--- config.mk ---
export PLATFORM = ihp-sg13g2
export DESIGN_NAME = seq_divider
export DESIGN_NICKNAME = d
export VERILOG_FILES = /design/src/rtl/seq_divider.sv
export SDC_FILE = /design/constraint.sdc
export NUM_CORES = 1
export LEC_CHECK = 0
export BUFFER_PORTS_ARGS = -buffer_cell sg13g2_buf_2
export CAP_MARGIN = 10
export CORE_MARGIN = 20
export CORE_UTILIZATION = 56
export CTS_CLUSTER_DIAMETER = 120
export DETAILED_ROUTE_END_ITERATION = 16
export HOLD_SLACK_MARGIN = 0.06
export PLACE_DENSITY = 0.92
export SLEW_MARGIN = 10
export SYNTH_ARGS = -nofsm -noshare
export SYNTH_HDL_FRONTEND = slang
export SYNTH_SLANG_ARGS = --single-unit
--- constraint.sdc ---
create_clock -name clk -period 1.63 [get_ports clk]
set_input_delay 0.326 -clock clk [delete_from_list [all_inputs] [get_ports clk]]
set_output_delay 0.326 -clock clk [all_outputs]
set_load 0.01 [all_outputs]
--- src/rtl/seq_divider.sv ---
// rtl/seq_divider.sv - iterative radix-2 restoring divider with valid/ready handshakes
module seq_divider #(
    parameter int DIVIDEND = 16,
    parameter int DIVISOR  = 8,
    parameter int SIGNED   = 0
) (
    input  logic                clk,
    input  logic                rst_n,
    input  logic                in_valid,
    output logic                in_ready,
    input  logic [DIVIDEND-1:0] dividend,
    input  logic [DIVISOR-1:0]  divisor,
    output logic                out_valid,
    input  logic                out_ready,
    output logic [DIVIDEND-1:0] quotient,
    output logic [DIVISOR-1:0]  remainder,
    output logic                div_by_zero
);

    localparam int CW = $clog2(DIVIDEND);
    localparam logic [DIVIDEND-1:0] ONE_A = {{(DIVIDEND-1){1'b0}}, 1'b1};
    localparam logic [DIVISOR-1:0]  ONE_B = {{(DIVISOR-1){1'b0}}, 1'b1};

    typedef enum logic [1:0] {IDLE, RUN, DONE} state_t;

    state_t              state_q;
    logic [CW-1:0]       cnt_q;
    logic [DIVIDEND-1:0] dq_q;      // dividend bits shift out of the top, quotient bits in at the bottom
    logic [DIVISOR-1:0]  rem_q;     // partial remainder, always < |divisor| between steps
    logic [DIVISOR-1:0]  dsr_q;     // |divisor|
    logic                neg_quo_q;
    logic                neg_rem_q;
    logic                in_ready_q;
    logic                out_valid_q;
    logic [DIVIDEND-1:0] quotient_q;
    logic [DIVISOR-1:0]  remainder_q;
    logic                dbz_q;

    logic                a_neg;
    logic                b_neg;
    logic [DIVIDEND-1:0] a_mag;
    logic [DIVISOR-1:0]  b_mag;
    logic [DIVISOR:0]    shifted;
    logic [DIVISOR+1:0]  trial;
    logic                take;
    logic [DIVISOR-1:0]  rem_d;
    logic [DIVIDEND-1:0] dq_d;
    logic [DIVIDEND-1:0] quo_fix;
    logic [DIVISOR-1:0]  rem_fix;
    logic                unused_trial_bit;

    assign in_ready    = in_ready_q;
    assign out_valid   = out_valid_q;
    assign quotient    = quotient_q;
    assign remainder   = remainder_q;
    assign div_by_zero = dbz_q;

    // The shifted value is at most 2*|divisor|-1, so bit DIVISOR of a kept difference is always 0.
    assign unused_trial_bit = trial[DIVISOR];

    // Operand magnitudes, one restoring step, and the sign fix-up of the step's result
    always_comb begin
        a_neg   = (SIGNED != 0) && dividend[DIVIDEND-1];
        b_neg   = (SIGNED != 0) && divisor[DIVISOR-1];
        a_mag   = a_neg ? (~dividend + ONE_A) : dividend;
        b_mag   = b_neg ? (~divisor + ONE_B) : divisor;
        shifted = {rem_q, dq_q[DIVIDEND-1]};
        trial   = {1'b0, shifted} - {2'b00, dsr_q};
        take    = ~trial[DIVISOR+1];
        rem_d   = take ? trial[DIVISOR-1:0] : shifted[DIVISOR-1:0];
        dq_d    = {dq_q[DIVIDEND-2:0], take};
        quo_fix = neg_quo_q ? (~dq_d + ONE_A) : dq_d;
        rem_fix = neg_rem_q ? (~rem_d + ONE_B) : rem_d;
    end

    // Control FSM with registered handshake and result outputs
    always_ff @(posedge clk or negedge rst_n) begin
        if (!rst_n) begin
            state_q     <= IDLE;
            cnt_q       <= '0;
            dq_q        <= '0;
            rem_q       <= '0;
            dsr_q       <= '0;
            neg_quo_q   <= 1'b0;
            neg_rem_q   <= 1'b0;
            in_ready_q  <= 1'b1;
            out_valid_q <= 1'b0;
            quotient_q  <= '0;
            remainder_q <= '0;
            dbz_q       <= 1'b0;
        end else begin
            case (state_q)
                IDLE: begin
                    if (in_valid) begin
                        in_ready_q <= 1'b0;
                        if (divisor == '0) begin
                            quotient_q  <= '1;
                            remainder_q <= dividend[DIVISOR-1:0];
                            dbz_q       <= 1'b1;
                            out_valid_q <= 1'b1;
                            state_q     <= DONE;
                        end else begin
                            dq_q      <= a_mag;
                            dsr_q     <= b_mag;
                            rem_q     <= '0;
                            neg_quo_q <= a_neg ^ b_neg;
                            neg_rem_q <= a_neg;
                            cnt_q     <= CW'(DIVIDEND - 1);
                            state_q   <= RUN;
                        end
                    end
                end
                RUN: begin
                    dq_q  <= dq_d;
                    rem_q <= rem_d;
                    cnt_q <= cnt_q - CW'(1);
                    if (cnt_q == '0) begin
                        quotient_q  <= quo_fix;
                        remainder_q <= rem_fix;
                        dbz_q       <= 1'b0;
                        out_valid_q <= 1'b1;
                        state_q     <= DONE;
                    end
                end
                DONE: begin
                    if (out_ready) begin
                        out_valid_q <= 1'b0;
                        in_ready_q  <= 1'b1;
                        state_q     <= IDLE;
                    end
                end
                default: begin
                    out_valid_q <= 1'b0;
                    in_ready_q  <= 1'b1;
                    state_q     <= IDLE;
                end
            endcase
        end
    end

endmodule
; ---- Word-level counts from Yosys, hierarchy flattened
; Cells that the tools add are included.
[totals]
in_bits = 28
ff_bits = 65
out_inout_bits = 27
[op_classes]
n_eq_ne = 7
addsub = 2
bitwise_logic = 3
muxes = 33
n_reduce_logical = 10
[op_table]
columns = operator, n
row1 = 2-to-1 mux 16 bit, 5
row2 = one-hot mux 16 bit (2 select lines), 2
row3 = 2-to-1 mux 8 bit, 6
row4 = one-hot mux 8 bit (2 select lines), 2
row5 = AND reduction 3 bit, 4
row6 = "!= test 2 bit, second input constant", 5
row7 = subtractor 9 x 8 -> 10 bit, 1
row8 = logical NOT 8 bit, 1
row9 = 2-to-1 mux 2 bit, 4
row10 = 2-to-1 mux 4 bit, 2
row11 = one-hot mux 4 bit (2 select lines), 1
row12 = AND reduction 4 bit, 2
row13 = 2-to-1 mux 1 bit, 7
row14 = one-hot mux 1 bit (3 select lines), 2
row15 = one-hot mux 2 bit (3 select lines), 1
row16 = logical NOT 4 bit, 1
row17 = "subtractor 4 x 1 -> 4 bit, second input constant", 1
row18 = inverter 1 bit, 3
row19 = "== test 2 x 1 -> 1 bit, second input constant", 1
row20 = "== test 2 bit, second input constant", 1
row21 = logical NOT 2 bit, 1
row22 = one-hot mux 1 bit (2 select lines), 1
row23 = nonzero test 2 bit, 1

; ---- Logic depth before layout (Yosys ltp)
; Gate-level depths: netlist (run 1).
[logic_depth]
word_depth = 4
mapped_depth = 10
depth_no_buf = 7

; ---- Worst setup path before layout (run 1)
; OpenSTA, ideal clock, no wires.
[synth_timing]
kind = input-to-reg
start = input divisor[2]
end = register dq_q[0]
path_slack_ns = 0.233
setup_time_ns = 0.128
arrival_time_ns = 1.269
t_required_ns = 1.502
cell_stages = 10
cell_sequence = nor4_1 -> and2_1 -> inv_1 -> a21oi_1 -> or2_1 -> buf_1 -> buf_1 -> buf_1 -> nand2_1 -> o21ai_1
[synth_between]
elab_chain_cells = 3
[synth_rtl]
columns = element, line_no
row1 = start: declaration, 12  ; input logic [DIVISOR-1:0] divisor,
row2 = logical NOT 8 bit, 96  ; if (divisor == '0) begin
row3 = != test 2 bit (no source line), -
row4 = AND reduction 3 bit (no source line), -
row5 = end signal: assignment, 103  ; dq_q <= a_mag;
row6 = end signal: assignment, 114  ; dq_q <= dq_d;
row7 = end: declaration, 28  ; logic [DIVIDEND-1:0] dq_q;
; Every way passes these cells.
; A chain may end at the register's enable or synchronous reset.

; ---- Worst setup path after layout (run 1)
[layout_timing]
start = register dsr_q[0]
end = register remainder_q[7], in the netlist remainder[7]
[layout_between]
elab_chain_cells = 4
[layout_rtl]
columns = element, line_no
row1 = start: declaration, 30  ; logic [DIVISOR-1:0] dsr_q;
row2 = start signal: assignment, 104  ; dsr_q <= b_mag;
row3 = subtractor 9 x 8 -> 10 bit, 68  ; trial = {1'b0, shifted} - {2'b00, dsr_q};
row4 = 2-to-1 mux 8 bit, 70  ; rem_d = take ? trial[DIVISOR-1:0] : shifted[DIVISOR-1:0];
row5 = 2-to-1 mux 8 bit, 117  ; if (cnt_q == '0) begin
row6 = one-hot mux 8 bit (2 select lines), 92  ; case (state_q)
row7 = end signal: assignment, 98  ; remainder_q <= dividend[DIVISOR-1:0];
row8 = end signal: assignment, 119  ; remainder_q <= rem_fix;
row9 = end: declaration, 36  ; logic [DIVISOR-1:0] remainder_q;
; Every way passes these cells. The select of a mux whose other input is x is not followed.

==> impl_metrics.py, run 1 <==
metrics = {
    "clock_network": {
        "numCtsBuffers": 17,
        "htree_levels": 4,
        "hold_buffers": 0,
        "cts_tree": "done",
        "insertion_delay_ns": 0.33,
        "cts.sinks": 65,
        "cts.clk_slew.worst_paths_ns": 0.03,
        "cts_root_buf": "buf_4",
        "clockBufferDepth": 2,
    },
    "detailed_routing": {
        "initialDrtViolationCount": 287,
        "drt_wl_total_mm": 11.94,
        "first_pass_iters": 4,
        "route.detailed.drc": 0,
        "post_drt_wl_per_cell_um": 25.41,
        "vias": 2948,
        "viasPerCell": 6.272,
        "drtAntennaViolNets": 0,
    },
    "timing": {
        "hold_viol_final": 0,
        "finalCritPeriodShare_pct": 94.47,
        "whs_ns": 0.1790,
        "tns_ns": 0,
        "fin_worst_skew_ns": 0.002719,
        "maxSlewHeadroom_pct": 80.97,
        "drv_fanout": 1,
        "rsz0062_at_grt": "false",
        "drv_slew": 0,
        "tightest_slew_ns": 0.4772,
        "fin_crit_ns": 1.540,
        "finalSetupViolCount": 0,
        "fmax_ghz": 0.6494,
    },
    "floorplanning": {
        "ios": 55,
        "fp.dieH_um": 142.4,
        "coreArea_sq_um": 10000,
        "dieArea_sq_um": 20270,
        "die_x_um": 142.4,
        "start_util_pct": 58.69,
        "rows": 26,
        "num_tap_cells": 0,
    },
    "synth": {
        "synth_comb_area_leader": "compound AO/OA/AOI/OAI gates",
        "synth-seq-cells": 65,
        "synth_top_area_share_pct": 54.25,
        "yosysWarnings": 1,
        "syn-instance-count": 360,
        "synth.distinct_cells": 25,
        "ys_top_cells_by_area": "dfrbpq_1, o21ai_1, a21oi_1, nand2_1, inv_1",
        "synthSimpleGateAreaFrac_pct": 15.67,
        "synthMuxAreaShare_pct": 3.401,
        "synth_top_area_cell": "dfrbpq_1",
        "synth_area_sq_um": 5870,
        "synthXorXnorAreaFrac_pct": 2.720,
        "synth_top_flop_cell": "dfrbpq_1",
        "synth_compound_area_share_pct": 17.95,
        "synth_fp_nets": 388,
        "avgSynthCellArea_sq_um": 16.30,
        "yosysSeqAreaShare_pct": 54.25,
    },
    "place": {
        "dp_hpwl_mm": 9.286,
        "portBuffers": 54,
        "place.gp.congestion": 0.5033,
    },
    "setup_path": {
        "critical_path_required_ns": 1.85,
        "worst_path_largest_cell_delay_ns": 0.27,
        "cpMostUsedCell": "mux2_1",
        "crit_chain": "nor2b_2 -> o21ai_1 -> a221oi_1 -> buf_1 -> mux2_1 -> nand3_1 -> mux2_1 -> a21o_1",
        "crit_buf_inv": 1,
        "cpLargestDelayFamily": "compound AO/OA/AOI/OAI gates",
        "crit_path_end_kind": "flip-flop",
        "slowest_stage": "a221oi_1",
        "critical_path_class": "reg -> reg",
        "path_max_fanout": 4,
        "cp-start-kind": "flip-flop",
        "cp.arrival_ns": 1.76,
    },
    "finish": {
        "ff_latch_area_sq_um": 3184,
        "drive_gt1_share_pct": 16.38,
        "fin_nets": 485,
        "area_delta_synth_final_pct": 19.94,
        "n_antenna_cell": 0,
        "multi_input_area_sq_um": 2333,
        "fillCellCount": 433,
    },
    "grt": {
        "grt_pass1_vias": 2892,
        "antenna_found_initial": 0,
        "grt_max_degree": 17,
        "grt_overflow": 0,
        "grt_usage_pct": 8.304,
        "grt_pass1_wl_mm": 18.53,
    },
    "power_and_ir_drop": {
        "switching_share_pct": 30.67,
        "pwr-share-seq_pct": 49.3,
        "p_leak_nw": 237.0,
        "p_clk_share_pct": 18.0,
        "power_density_nw_per_um2": 980.7,
        "ir_drop_v": 0.005202,
        "pwr-share-comb_pct": 32.8,
        "internal_power_mw": 4.787,
        "power.switching_mw": 2.117,
    },
    "min_path": {
        "hp-class": "in -> reg",
    },
    "run": {
        "drv_cap": 0,
    },
    "status": {
        "violations": "fanout limit",
        "status": "finished, violations left",
    },
}
-- tightest hold or removal path, cell delays in order --
cell and delay (ns):
buf_2 0.06, inv_1 0.03, o21ai_1 0.05
-- power by group through the flow --
stage | clock, mW | combinational [mW] | sequential (mW)
6_report | 1.24 | 2.26 | 3.40
5_1_grt | 1.33 | 2.49 | 3.45
4_1_cts | 1.26 | 2.24 | 3.40
3_5_place_dp | 0 | 2.20 | 3.41
3_3_place_gp | 0 | 2.09 | 3.39
2_1_floorplan | 0 | 1.46 | 3.36
-- through the flow --
stage                     area (sq um)  util (%)  std cells  worst slack (ns)  power, mW
after floorplan                   5870         -        360            0.2327      4.818
after global placement            6559     65.58        437            0.1082      5.474
after detailed placement          6559     65.58        437           0.01107      5.614
after CTS                         7033     70.32        469           0.08613      6.891
after global routing              7040     70.39        470          0.005751      7.270
final                             7040     70.39        470           0.09022      6.904
-- cell families (layout without fill, tap and decap cells) --
logic type | Yosys count | after routing
xor gates and xnor gates | 11 | 11
DFF | 65 | 65
muxes | 11 | 11
and+or+nand+nor | 106 | 106
AOI/OAI and AO/OA | 109 | 109
buffers and inverters | 58 | 168
-- sequential cells by signal, summed over array words and instances, names as in the netlist --
name and flops:
rem_q 8, quotient 16, out_valid 1, div_by_zero 1, in_ready 1, remainder 8
state_q 2, dsr_q 8, dq_q 16, cnt_q 4
-- path summary, 6_finish.rpt --
kind	start	to	slack, ns	cells past startpoint
min in group asynchronous	rst_n	out_valid	0.20	1
max in group asynchronous	rst_n	dsr_q[6]	0.91	3
setup reg to reg	dsr_q[0]	remainder[7]	0.09	8
setup / recovery	dsr_q[0]	remainder[7]	0.09	8
hold reg to reg	quotient[14]	quotient[14]	0.29	2
hold / removal	dividend[7]	dq_q[7]	0.18	3
-- cell type report --
class | instances | share of cell area [%]
Clock buffer | 17 | 5.567
Clock inverter | 15 | 1.160
Inverter | 39 | 3.015
Multi-Input combinational cell | 237 | 33.14
Sequential cell | 65 | 45.23
Timing Repair Buffer | 97 | 11.88
-- metal layers --
metal | wire length [um] | track usage (%)
Metal5 | 0 | 0
Metal4 | 813 | 0
Metal3 | 4917 | 11.79
Metal2 | 6212 | 22.81
-- synthesized netlist by cell type, types with 2 or more instances --
| cell | number |
|---|---|
| a21o_1 | 5 |
| a21oi_1 | 43 |
| a221oi_1 | 5 |
| a22oi_1 | 11 |
| and2_1 | 10 |
| and3_1 | 3 |
| buf_1 | 18 |
| dfrbpq_1 | 65 |
| inv_1 | 39 |
| mux2_1 | 11 |
| nand2_1 | 34 |
| nand2b_1 | 4 |
| nand3_1 | 6 |
| nor2_1 | 9 |
| nor2b_1 | 7 |
| nor3_1 | 23 |
| nor4_1 | 3 |
| o21ai_1 | 45 |
| or2_1 | 2 |
| or3_1 | 3 |
| xnor2_1 | 5 |
| xor2_1 | 6 |
-- placed cells by master (no fill, tap or decap) --
| cell | n |
|---|---|
| a21o_1 | 5 |
| a21oi_1 | 43 |
| a221oi_1 | 5 |
| a22oi_1 | 11 |
| and2_1 | 10 |
| and3_1 | 3 |
| buf_1 | 38 |
| buf_2 | 56 |
| buf_4 | 3 |
| buf_8 | 17 |
| dfrbpq_1 | 65 |
| inv_1 | 54 |
| mux2_1 | 11 |
| nand2_1 | 34 |
| nand2b_1 | 4 |
| nand3_1 | 6 |
| nor2_1 | 9 |
| nor2b_1 | 7 |
| nor2b_2 | 1 |
| nor3_1 | 23 |
| nor4_1 | 3 |
| o21ai_1 | 45 |
| or2_1 | 2 |
| or3_1 | 3 |
| or4_1 | 1 |
| xnor2_1 | 5 |
| xor2_1 | 6 |
-- what timing repair did --
action                     in CTS  in global routing
resized for setup               0                  0
setup buffers                   0                  1
setup endpoints to repair       0                  4
Power figures use the tool's default switching activity.
==> run 2: changes to the inputs <==
BUFFER_PORTS_ARGS = unset   (was -buffer_cell sg13g2_buf_2)
CORE_UTILIZATION = 62   (was 56)
DONT_BUFFER_PORTS = 1   (was unset)
PLACE_DENSITY = 0.93   (was 0.92)
==> run 2 against run 1 <==
Compared with the run above: the run still ends with fanout limit unresolved; core utilization down 0.055 points; wire length shrank 8.7%; setup slack better by 0.0061 ns; die area fell by 7.0%; final area is 8.5% lower; clock-buffer cell count is the same; sequential share of layout area is 4.2 points higher; hold slack got worse by 0.086 ns; critical path depth unchanged; global-route usage down 0.17 points; highest routed layer unchanged.
==> impl_metrics.py, run 2 (synthesized netlist as in run 1, its figures left out) <==
metrics = {
    "finish": {
        "area_delta_synth_final_pct": 9.799,
        "drive_gt1_share_pct": 6.436,
        "fin_area_sq_um": 6445,
        "final_cell_mix": "dfrbpq_1, inv_1, o21ai_1",
        "postLayoutCoreUtil_pct": 70.34,
        "final_common_cell": "dfrbpq_1",
        "fin_nets": 419,
        "n_antenna_cell": 0,
    },
    "timing": {
        "fin_crit_ns": 1.534,
        "tightest_slew_ns": 0.4547,
        "fmax_ghz": 0.6520,
        "worst_slack_ns": 0.09633,
        "finalSetupViolCount": 0,
        "hold_viol_final": 0,
        "drv_fanout": 1,
        "fin_worst_skew_ns": 0.002075,
        "tns_ns": 0,
        "finalCritPeriodShare_pct": 94.09,
        "drv_slew": 0,
        "rsz0062_at_grt": "false",
        "maxSlewHeadroom_pct": 81.87,
    },
    "status": {
        "violations": "fanout limit",
        "status": "finished, violations left",
    },
    "power_and_ir_drop": {
        "p_leak_nw": 207.6,
        "power_density_nw_per_um2": 1037,
        "ir_drop_v": 0.006540,
    },
    "floorplanning": {
        "start_util_pct": 64.06,
        "coreArea_sq_um": 9163,
        "ios": 55,
        "num_tap_cells": 0,
        "die_x_um": 137.3,
        "fp.dieH_um": 137.3,
        "rows": 25,
        "dieArea_sq_um": 18850,
    },
    "grt": {
        "antenna_found_initial": 0,
        "grt_pass1_vias": 2573,
        "grt_usage_pct": 8.134,
        "grt_pass1_wl_mm": 17.25,
        "grt_overflow": 0,
        "grt_max_degree": 66,
    },
    "setup_path": {
        "cp-start-kind": "flip-flop",
        "crit_path_end_kind": "flip-flop",
        "path_max_fanout": 4,
        "r2r_setup_slack_ns": 0.1,
        "cp.arrival_ns": 1.75,
        "critical_path_required_ns": 1.85,
        "critical_path_class": "reg -> reg",
    },
    "clock_network": {
        "htree_levels": 4,
        "cts_root_buf": "buf_4",
        "cts_tree": "done",
        "cts.sinks": 65,
        "numCtsBuffers": 17,
        "insertion_delay_ns": 0.33,
        "clockBufferDepth": 2,
        "cts.clk_slew.worst_paths_ns": 0.03,
    },
    "place": {
        "dp_hpwl_mm": 8.080,
        "place_area_sq_um": 5953,
        "place.gp.congestion": 0.5244,
        "portBuffers": 0,
        "preCtsSetupSlack_ns": 0.09321,
    },
    "detailed_routing": {
        "post_drt_wl_per_cell_um": 27.00,
        "drt_wl_total_mm": 10.91,
        "vias": 2660,
        "drtAntennaViolNets": 0,
        "route.detailed.drc": 0,
        "viasPerCell": 6.584,
        "first_pass_iters": 4,
        "initialDrtViolationCount": 201,
    },
    "run": {
        "drv_cap": 0,
    },
    "min_path": {
        "hp-class": "in -> async",
    },
}
==> run 2: cell type report <==
type                            instances  area (sq um)
Clock inverter                         15         81.65
Clock buffer                           17         391.9
Sequential cell                        65          3184
Timing Repair Buffer                   31         237.7
Inverter                               39         212.3
Fill cell                             428          2718
Multi-Input combinational cell        237          2337
==> run 2: per-layer routing <==
layer	wire (um)	track usage, %	vias up
Metal1	-	-	1358
Metal2	6308	22.76	1220
Metal3	4173	11.02	82
Metal4	426	0.3448	0
Metal5	0	0	-
==> run 2: stage by stage <==
stage / power [mW] / hold WS (ns) / std cells
after floorplan: 4.818 / 0.2625 / 360
after global placement: 5.241 / 0.2729 / 369
after detailed placement: 5.396 / 0.2879 / 370
after CTS: 6.652 / 0.09947 / 402
after global routing: 7.042 / 0.08221 / 404
final: 6.685 / 0.09253 / 404
==> run 2: worst max-delay path, stage by stage, from the launching register on <==
cell and delay, ns:
dfrbpq_1 0.22, nor2b_2 0.15, a221oi_1 0.10, a221oi_1 0.22, buf_1 0.16, mux2_1 0.18, nand3_1 0.08, mux2_1 0.19
a21o_1 0.12
==> run 2: timing repair <==
item,4_1_cts,5_1_grt
hold buffers,0,0
endpoints found under the setup margin,0,2
resized for setup,0,1
setup buffers,0,2
==> run 2: worst paths after layout <==
check,startpoint,to,cells after the start
max,dsr_q[0],remainder[7],8
min,rst_n,dsr_q[7],0
max reg2reg,dsr_q[0],remainder[7],8
min reg2reg,rem_q[0],rem_q[0],2
max in group asynchronous,rst_n,remainder[1],0
min in group clk,dividend[7],dq_q[7],2
==> run 2: power by group <==
group          switching (mW)  total (mW)  internal (mW)
Sequential              0.414        3.47           3.06
Combinational            1.16        1.98          0.827
Clock                   0.463        1.23          0.766
Total                    2.03        6.69           4.65
==> run 3: changes to the inputs <==
CORE_UTILIZATION = 40   (was 62)
PLACE_DENSITY = 0.67   (was 0.93)
==> run 3 against run 2 <==
Compared with the run above: largest cell class unchanged; sequential power is essentially flat; the flow still finishes with violations (fanout limit); first-iteration DRC count shrank 5.0%; hold slack gained 0.0096 ns; non-clock buffer count grew 7; maximum frequency grew 1.0%; highest routed layer unchanged; register-to-register slack gained 0.02 ns; global-route usage shrank 2.5 points; clock-buffer cell count is the same; power shrank 0.77%; die area grew 38%; flip-flop and latch count is the same; combinational power is essentially flat.
==> impl_metrics.py, run 3 (synthesized netlist as in run 1, its figures left out) <==
metrics = {
    "status": {
        "violations": "fanout limit",
        "status": "finished, violations left",
    },
    "place": {
        "portBuffers": 0,
        "place.gp.congestion": 0.5093,
        "place_area_sq_um": 6007,
        "dp_hpwl_mm": 7.897,
    },
    "finish": {
        "area_delta_synth_final_pct": 10.73,
        "n_antenna_cell": 0,
        "final_common_cell": "dfrbpq_1",
        "fin_nets": 426,
        "final_cell_mix": "dfrbpq_1, inv_1, o21ai_1",
        "fin_area_sq_um": 6499,
        "drive_gt1_share_pct": 6.083,
    },
    "floorplanning": {
        "num_tap_cells": 0,
        "start_util_pct": 41.41,
        "dieArea_sq_um": 25960,
        "fp.dieH_um": 161.1,
        "coreArea_sq_um": 14170,
        "rows": 31,
        "ios": 55,
        "die_x_um": 161.1,
    },
    "timing": {
        "drv_slew": 0,
        "finalSetupViolCount": 0,
        "drv_fanout": 1,
        "hold_viol_final": 0,
        "fmax_ghz": 0.6586,
        "maxSlewHeadroom_pct": 81.12,
        "whs_ns": 0.1021,
        "fin_worst_skew_ns": 0.008595,
        "tns_ns": 0,
        "fin_crit_ns": 1.518,
        "tightest_slew_ns": 0.4735,
        "finalCritPeriodShare_pct": 93.15,
        "rsz0062_at_grt": "false",
    },
    "setup_path": {
        "r2r_setup_slack_ns": 0.11,
        "path_max_fanout": 4,
        "critical_path_class": "reg -> reg",
        "cp-start-kind": "flip-flop",
        "crit_path_end_kind": "flip-flop",
        "cp.arrival_ns": 1.74,
        "critical_path_required_ns": 1.85,
    },
    "run": {
        "drv_cap": 0,
    },
    "power_and_ir_drop": {
        "ir_drop_v": 0.007581,
        "power_density_nw_per_um2": 1021,
        "p_leak_nw": 514.3,
    },
    "detailed_routing": {
        "initialDrtViolationCount": 191,
        "viasPerCell": 6.236,
        "post_drt_wl_per_cell_um": 25.57,
        "first_pass_iters": 4,
        "route.detailed.drc": 0,
        "drt_wl_total_mm": 10.51,
        "vias": 2563,
        "drtAntennaViolNets": 0,
    },
    "clock_network": {
        "htree_levels": 4,
        "hold_buffers": 0,
        "insertion_delay_ns": 0.34,
        "numCtsBuffers": 17,
        "cts_root_buf": "buf_4",
        "cts.sinks": 65,
        "cts.clk_slew.worst_paths_ns": 0.03,
        "cts_tree": "done",
        "clockBufferDepth": 2,
    },
    "grt": {
        "grt_pass1_vias": 2518,
        "grt_max_degree": 66,
        "antenna_found_initial": 0,
        "grt_overflow": 0,
        "grt_pass1_wl_mm": 16.37,
        "grt_usage_pct": 5.664,
    },
    "min_path": {
        "hp-class": "in -> async",
    },
}
run 3: metrics by stage:
step           setup slack, ns  utilization, %  power, mW  cells
3_5_place_dp            0.1066           42.38      5.400    377
3_3_place_gp            0.1389           42.38      5.337    377
6_report                0.1116           45.85      6.633    411
2_1_floorplan           0.2327               -      4.818    360
5_1_grt                0.02295           45.85      7.022    411
4_1_cts                0.07931           45.72      6.661    409
run 3: repair_timing:
action / in CTS / in global routing
setup buffers: 0 / 2
setup endpoints to repair: 0 / 3
resized for setup: 0 / 1
run 3: metal layers:
layer	vias to the layer above	wire [um]	global-route usage (%)	part of all wire [%]
Metal5	-	0	0	0
Metal4	0	211	0	2.0
Metal3	42	4816	9.137	46
Metal2	1149	5482	14.10	52
Metal1	1372	-	-	-
run 3: cell type report:
| cell class | instances | area (sq um) |
|---|---|---|
| clock buffer | 17 | 391.9 |
| clock inverter | 15 | 81.65 |
| fill | 833 | 7675 |
| inverter | 39 | 212.3 |
| multi-input combinational | 237 | 2337 |
| sequential | 65 | 3184 |
| timing repair buffer | 38 | 292.1 |
run 3: worst max-delay path, stage by stage, from the launching register on:
cell      delay [ns]
dfrbpq_1        0.22
nor2b_2         0.15
a221oi_1        0.10
a221oi_1        0.24
buf_1           0.15
mux2_1          0.17
nand3_1         0.08
mux2_1          0.19
a21o_1          0.11
run 3: power by group:
| part | total [mW] | internal [mW] | switching, mW |
|---|---|---|---|
| logic | 1.95 | 0.850 | 1.10 |
| clock network | 1.24 | 0.767 | 0.473 |
| registers | 3.45 | 3.06 | 0.390 |
| total | 6.63 | 4.67 | 1.96 |
run 3: path summary, 6_finish.rpt:
check / cells past startpoint / endpoint / start
min reg2reg: 2 / dq_q[10] / dq_q[10]
min: 0 / rem_q[5] / rst_n
min in group clk: 2 / dq_q[7] / dividend[7]
max: 8 / remainder[7] / dsr_q[0]
max in group asynchronous: 0 / dsr_q[0] / rst_n
max reg2reg: 8 / remainder[7] / dsr_q[0]
